==> src/rtl/seg7_scan_ctrl.sv <==
// Multi-digit 7-segment scan controller: holds DIGITS hex entries, time-multiplexes them onto a shared
// segment bus with a one-cycle blanking gap per slot, per-digit blank/blink and registered readback.
module seg7_scan_ctrl #(
  parameter int DIGITS      = 4,
  parameter int CNT_DIV     = 50000,
  parameter int BLINK_TICKS = 250,
  parameter int ACTIVE_LOW  = 1,
  localparam int AW         = $clog2(DIGITS)
) (
  input  logic              CLK,
  input  logic              RST,
  input  logic              WE,
  input  logic [AW-1:0]     WADDR,
  input  logic [4:0]        WDATA,
  input  logic [DIGITS-1:0] BLINK_EN,
  output logic [4:0]        RDATA,
  output logic [6:0]        SEG,
  output logic [DIGITS-1:0] DIG_SEL
);

  localparam int PW = (CNT_DIV > 1) ? $clog2(CNT_DIV) : 1;
  localparam int BW = (BLINK_TICKS > 1) ? $clog2(BLINK_TICKS) : 1;
  localparam logic [PW-1:0]     PRESC_MAX = PW'(CNT_DIV - 1);
  localparam logic [BW-1:0]     BLINK_MAX = BW'(BLINK_TICKS - 1);
  localparam logic [AW-1:0]     SCAN_MAX  = AW'(DIGITS - 1);
  localparam bit                INV       = (ACTIVE_LOW != 0);
  localparam logic [6:0]        SEG_OFF   = INV ? 7'h7F : 7'h00;
  localparam logic [DIGITS-1:0] DIG_OFF   = INV ? {DIGITS{1'b1}} : {DIGITS{1'b0}};

  logic [PW-1:0]     presc;
  logic              tick;
  logic [AW-1:0]     scan_idx;
  logic [BW-1:0]     blink_cnt;
  logic              blink_phase;
  logic [4:0]        entry [DIGITS];
  logic [4:0]        cur;
  logic              cur_blink;
  logic [DIGITS-1:0] sel_hot;
  logic [6:0]        seg_on;
  logic [6:0]        seg_d;
  logic [DIGITS-1:0] dig_d;
  logic [4:0]        rdata_d;

  function automatic logic [6:0] hex_to_seg(input logic [3:0] v);
    case (v)
      4'h0: hex_to_seg = 7'h3F;
      4'h1: hex_to_seg = 7'h06;
      4'h2: hex_to_seg = 7'h5B;
      4'h3: hex_to_seg = 7'h4F;
      4'h4: hex_to_seg = 7'h66;
      4'h5: hex_to_seg = 7'h6D;
      4'h6: hex_to_seg = 7'h7D;
      4'h7: hex_to_seg = 7'h07;
      4'h8: hex_to_seg = 7'h7F;
      4'h9: hex_to_seg = 7'h6F;
      4'hA: hex_to_seg = 7'h77;
      4'hB: hex_to_seg = 7'h7C;
      4'hC: hex_to_seg = 7'h39;
      4'hD: hex_to_seg = 7'h5E;
      4'hE: hex_to_seg = 7'h79;
      default: hex_to_seg = 7'h71;
    endcase
  endfunction

  assign tick = (presc == PRESC_MAX);

  always_ff @(posedge CLK or posedge RST) begin
    if (RST) begin
      presc       <= '0;
      scan_idx    <= '0;
      blink_cnt   <= '0;
      blink_phase <= 1'b0;
    end else begin
      presc <= tick ? '0 : presc + PW'(1);
      if (tick) begin
        scan_idx <= (scan_idx == SCAN_MAX) ? '0 : scan_idx + AW'(1);
        if (blink_cnt == BLINK_MAX) begin
          blink_cnt   <= '0;
          blink_phase <= ~blink_phase;
        end else begin
          blink_cnt <= blink_cnt + BW'(1);
        end
      end
    end
  end

  // WE is a single-cycle strobe with no back-pressure; an address past the last digit matches no entry.
  always_ff @(posedge CLK or posedge RST) begin
    if (RST) begin
      for (int i = 0; i < DIGITS; i++) entry[i] <= 5'h10;
    end else begin
      for (int i = 0; i < DIGITS; i++)
        if (WE && (WADDR == AW'(i))) entry[i] <= WDATA;
    end
  end

  always_comb begin
    cur       = 5'h10;
    cur_blink = 1'b0;
    sel_hot   = '0;
    rdata_d   = 5'h10;
    for (int i = 0; i < DIGITS; i++) begin
      if (scan_idx == AW'(i)) begin
        cur        = entry[i];
        cur_blink  = BLINK_EN[i];
        sel_hot[i] = 1'b1;
      end
      if (WADDR == AW'(i)) rdata_d = entry[i];
    end
    seg_on = hex_to_seg(cur[3:0]);
    seg_d  = SEG_OFF;
    dig_d  = DIG_OFF;
    // The tick cycle drives everything dark so the previous digit never ghosts onto the next one.
    if (!tick) begin
      dig_d = INV ? ~sel_hot : sel_hot;
      if (!cur[4] && !(cur_blink && blink_phase)) seg_d = INV ? ~seg_on : seg_on;
    end
  end

  always_ff @(posedge CLK or posedge RST) begin
    if (RST) begin
      SEG     <= SEG_OFF;
      DIG_SEL <= DIG_OFF;
      RDATA   <= 5'h10;
    end else begin
      SEG     <= seg_d;
      DIG_SEL <= dig_d;
      RDATA   <= rdata_d;
    end
  end

endmodule

==> config.mk <==
export PLATFORM = asap7
export DESIGN_NAME = seg7_scan_ctrl
export DESIGN_NICKNAME = d
export VERILOG_FILES = /design/src/rtl/seg7_scan_ctrl.sv
export SDC_FILE = /design/constraint.sdc
export NUM_CORES = 1
export LEC_CHECK = 0
export BUFFER_PORTS_ARGS = -buffer_cell BUFx2_ASAP7_75t_R
export CAP_MARGIN = 20
export CORE_ASPECT_RATIO = 1.5
export CORE_UTILIZATION = 57
export CORNER = BC
export DETAILED_ROUTE_END_ITERATION = 8
export PLACE_DENSITY_LB_ADDON = 0.1
export SLEW_MARGIN = 10
export SYNTH_ARGS = -nofsm -noshare
export SYNTH_HDL_FRONTEND = slang
export SYNTH_SLANG_ARGS = --single-unit
==> constraint.sdc <==
# times in ps, capacitances in fF
create_clock -name CLK -period 244 [get_ports CLK]
set_input_delay 48.8 -clock CLK [delete_from_list [all_inputs] [get_ports CLK]]
set_output_delay 48.8 -clock CLK [all_outputs]
set_load 2 [all_outputs]
-- After elaboration in Yosys (flattened, before gate mapping)
Memories as Yosys holds them, arrays and structs flattened.
Cells that the tools add are included.
- eq/ne operators: 8
- reduce and logical (&&, ||, !) cells: 11
- add/subtract/negate cells: 3
- bitwise gates (word level): 3
- multiplexer cells: 22
- operators with widths (operator ; number):
    $mux 5 ; 8
    $add 16x1->16 const B ; 1
    $eq 16x16->1 const B ; 1
    $mux 16 ; 1
    $mux 7 ; 2
    $add 8x1->8 const B ; 1
    $eq 2x2->1 const B ; 4
    $eq 8x8->1 const B ; 1
    $mux 1 ; 8
    $mux 8 ; 1
    $not 7->7 ; 1
    $logic_and 1x1->1 ; 6
    $eq 2x1->1 const B ; 2
    $logic_not 2->1 ; 2
    $mux 4 ; 1
    $not 4->4 ; 1
    $add 2x1->2 const B ; 1
    $logic_not 1->1 ; 2
    $mux 2 ; 1
    $reduce_and 2->1 ; 1
    $not 1->1 ; 1
- ROM bits: 112
- memories kept: 1
- bits in registers: 63
- output and inout bits: 16
- memories (name ; words ; bits a word ; read ports ; clocked after memory_dff ; write ports ; line ; RTL):
    (name not given) ; 16 ; 7 ; 1 ; 0 ; 0 ; 45 ; case (v)

-- Depth between registers and ports, before layout
- depth in word-level cells: 10
- depth in mapped cells: 7
- depth with buffers taken out: 5

-- Least setup slack after synthesis
OpenSTA, ideal clock, no wires.
- kind: flip-flop to flip-flop
- start point: register presc[0]
- end point: register blink_cnt[6]
- data arrival time: 219.7 ps
- stages on the path, launching flop included: 6
- setup slack: 9.7 ps
- buffers on the path: 0
- library setup time: 14.6 ps
- cells stage by stage: DFFASRHQNx1 -> OR4x1 -> OR5x1 -> OR5x1 -> XOR2x2 -> AND2x2
- cells in the longest elaborated chain, start to end: 1
- ends and longest elaborated chain (item ; line ; RTL):
    start: declaration ; 30 ; logic [PW-1:0] presc;
    start signal: assignment ; 74 ; presc <= tick ? '0 : presc + PW'(1);
    $eq 16x16->1 ; 65 ; assign tick = (presc == PRESC_MAX);
    end signal: assignment ; 81 ; blink_cnt <= blink_cnt + BW'(1);
    end: declaration ; 33 ; logic [BW-1:0] blink_cnt;
Every way passes these cells.
A chain may end at the register's enable or synchronous reset.

-- Worst setup path after layout
- start point: register presc[2]
- end point: register blink_cnt[6]
Same word-level chain as after synthesis.

==> impl_metrics.toml <==
[timing]
fin_ws_ps = 9.252
fin_skew_ps = 3.039
finalCriticalPeriod_ps = 234.7
tightest_slew_ps = 138.8
slew_headroom = 0.5664
finalSetupTns_ps = 0
setup_viol = 0
max_freq_mhz = 4260
grt_setup_unrepaired = "no"
slew_violations = 0
finalCritPeriodShare = 0.9621
hold_violations = 0

[clock_network]
h-tree-depth = 3
ctsResizeCount = 0
cts_hold_buf = 0
cts_tree = "done"
cts_setup_buffers = 0
clock_latency_ps = 46
clkTransAtPathRegs_ps = 16
cts_max_path_buffers = 2
numCtsBuffers = 9
ctsRootBufferMaster = "BUFx4"
cts.sinks = 63

[hold_path]
holdPathStages = 2
min_from = "WDATA[1]"
whs_endpoint = "entry[16]"
hold_path_class = "in2reg"

[power_and_ir_drop]
power_density_nw_per_um2 = 14800
vdd_ir_drop_max_mv = 5.862
p_leak_nw = 28.82
power.total_mw = 0.8699

[route]
drt.antenna.violating_nets = 0
routed-via-count = 3288
drc = 0
drt_first_iter_violations = 55
drtPass1Iterations = 2
wl_per_cell_um = 1.579
wl_um = 815
via_per_inst = 6.372

[cells_and_area]
utilization = 0.7023
final_area_sq_um = 58.77
diodes = 0
nNetsFinal = 443
drive_gt1_frac = 0.3410
syn_to_final_growth_pct = 18.87

[placement]
portBuffers = 29
place.gp.congestion = 0.5399
hpwl_um = 611.8
place_ws_ps = 14.66
placedInstanceArea_sq_um = 56.98

[outcome]
status = "finished clean"

[yosys]
synthTopCellsByArea = "DFFASRHQNx1, NAND2x1, OA21x2"
ys_async_sr_fraction = 1.000
yosys_warnings = 1
syn_area_sq_um = 49.44
yosysTopAreaCell = "DFFASRHQNx1"
yosys.area.top_type_share = 0.4830
ys.flop_type = "DFFASRHQNx1"
synth_seq_area_share = 0.4830
ys_types = 31
syn_avg_cell_area_sq_um = 0.1517
ys_ff_latch = 63
syn_inst = 326

[die]
fp.dieH_um = 13.41
coreArea_sq_um = 83.69
start_util = 0.5908
die_w_um = 9.604
core.rowCount = 41
die_area_sq_um = 128.8
io_pins = 30

[worst_setup_path]
required_ps = 277
rr_worst_depth = 5
end_kind = "flip-flop"
critPathLaunch = "presc[2]"
crit_fanout = 6
critPathLaunchType = "flip-flop"
r2r_end = "blink_cnt[6]"
critical_path_arrival_ps = 268
reg2reg_slack_ps = 9
path_class = "reg2reg"
r2r-start = "presc[2]"

[grt]
use_m2 = 0.1644
top_usage_layer = "M3"
grt_pass1_wl_mm = 1.346
grt_pass1_vias = 3015
grt_use_m4 = 0.02259
grt_util_all_layers = 0.08360
grt_overflow = 0
grt_max_degree = 35
use_m3 = 0.1822

[run]
cap_violations = 0
[worst max-delay path, cell delays in order (launching register included)]
cell and delay, ps:
DFFASRHQNx1 52, OR4x1 32, OR5x1 46, OR5x1 47
XOR2x2 30, AND2x2 14
[state kept, by name, summed over array words and instances, names as in the netlist]
name and cells:
SEG 7, scan_idx 2, blink_phase 1, DIG_SEL 4, presc 16, RDATA 5
entry 20, blink_cnt 8
[cell families after synthesis]
logic type,share of synthesized area
xor+xnor,0.05190
flops,0.4830
fa+ha+maj,0.002654
simple gates,0.2061
compound gates,0.2020
buf+inv,0.05338
other cells,0.0008847
[worst max-delay path by stage]
stage / end / slack [ps] / depth (start not counted)
floorplan: blink_cnt[6] / 10 / 5
global placement: blink_cnt[6] / 17 / 5
detailed placement: blink_cnt[6] / 15 / 5
CTS: blink_cnt[6] / 10 / 5
global route: blink_cnt[6] / 7 / 5
finish: blink_cnt[6] / 9 / 5
[power breakdown]
group	internal, mW	switching, mW	total (mW)
Combinational	0.102	0.0972	0.199
Sequential	0.338	0.0296	0.367
Clock	0.166	0.137	0.303
Total	0.606	0.264	0.870
[metal layers]
metal / wire (um) / vias up
M1: - / 1262
M2: 277 / 1840
M3: 447 / 162
M4: 62 / 24
M5: 28 / 0
M6: 0 / 0
M7: 0 / -
[stage by stage]
step	hold slack, ps	std cells
global placement	46.60	500
detailed placement	47.21	500
CTS	18.48	516
finish	19.26	516
floorplan	42.04	388
global route	16.35	516
[cells in the mapped netlist (2+ instances only)]
master,instances
OA211x2,16
OR3x1,19
OAI21x1,8
AND3x1,6
XOR2x2,10
AO21x1,13
AND2x2,16
AOI211x1,5
INVx1,40
AO21x2,2
AO211x2,5
NOR2x1,7
OR4x1,8
AO221x1,5
OA21x2,21
DFFASRHQNx1,63
NAND2x1,38
AOI21x1,2
OR2x2,9
XNOR2x2,6
BUFx2,11
OR5x1,6
AND4x1,2
[cells in the final DEF (no fill, tap or decap), drive strengths merged, types with 9 or more instances in the layout]
master     count
BUF           56
DFFASRHQN     63
AND2          16
INV           42
XOR2          10
OR2            9
AO21          15
OR3           19
OA211         16
OA21          21
TIEHI         63
NAND2         38
[area by class of cell]
| class | instances | area (sq um) |
|---|---|---|
| inverters | 40 | 1.764 |
| repair buffers | 42 | 3.310 |
| multi-input cells | 210 | 22.88 |
| flip-flops and latches | 63 | 23.88 |
| clock buffers | 14 | 1.648 |
| tie cells | 63 | 2.756 |
| clock inverters | 2 | 0.1458 |
| fillers | 451 | 24.92 |
| well taps | 82 | 2.391 |
Note: power is estimated with default switching activity, not from simulation.
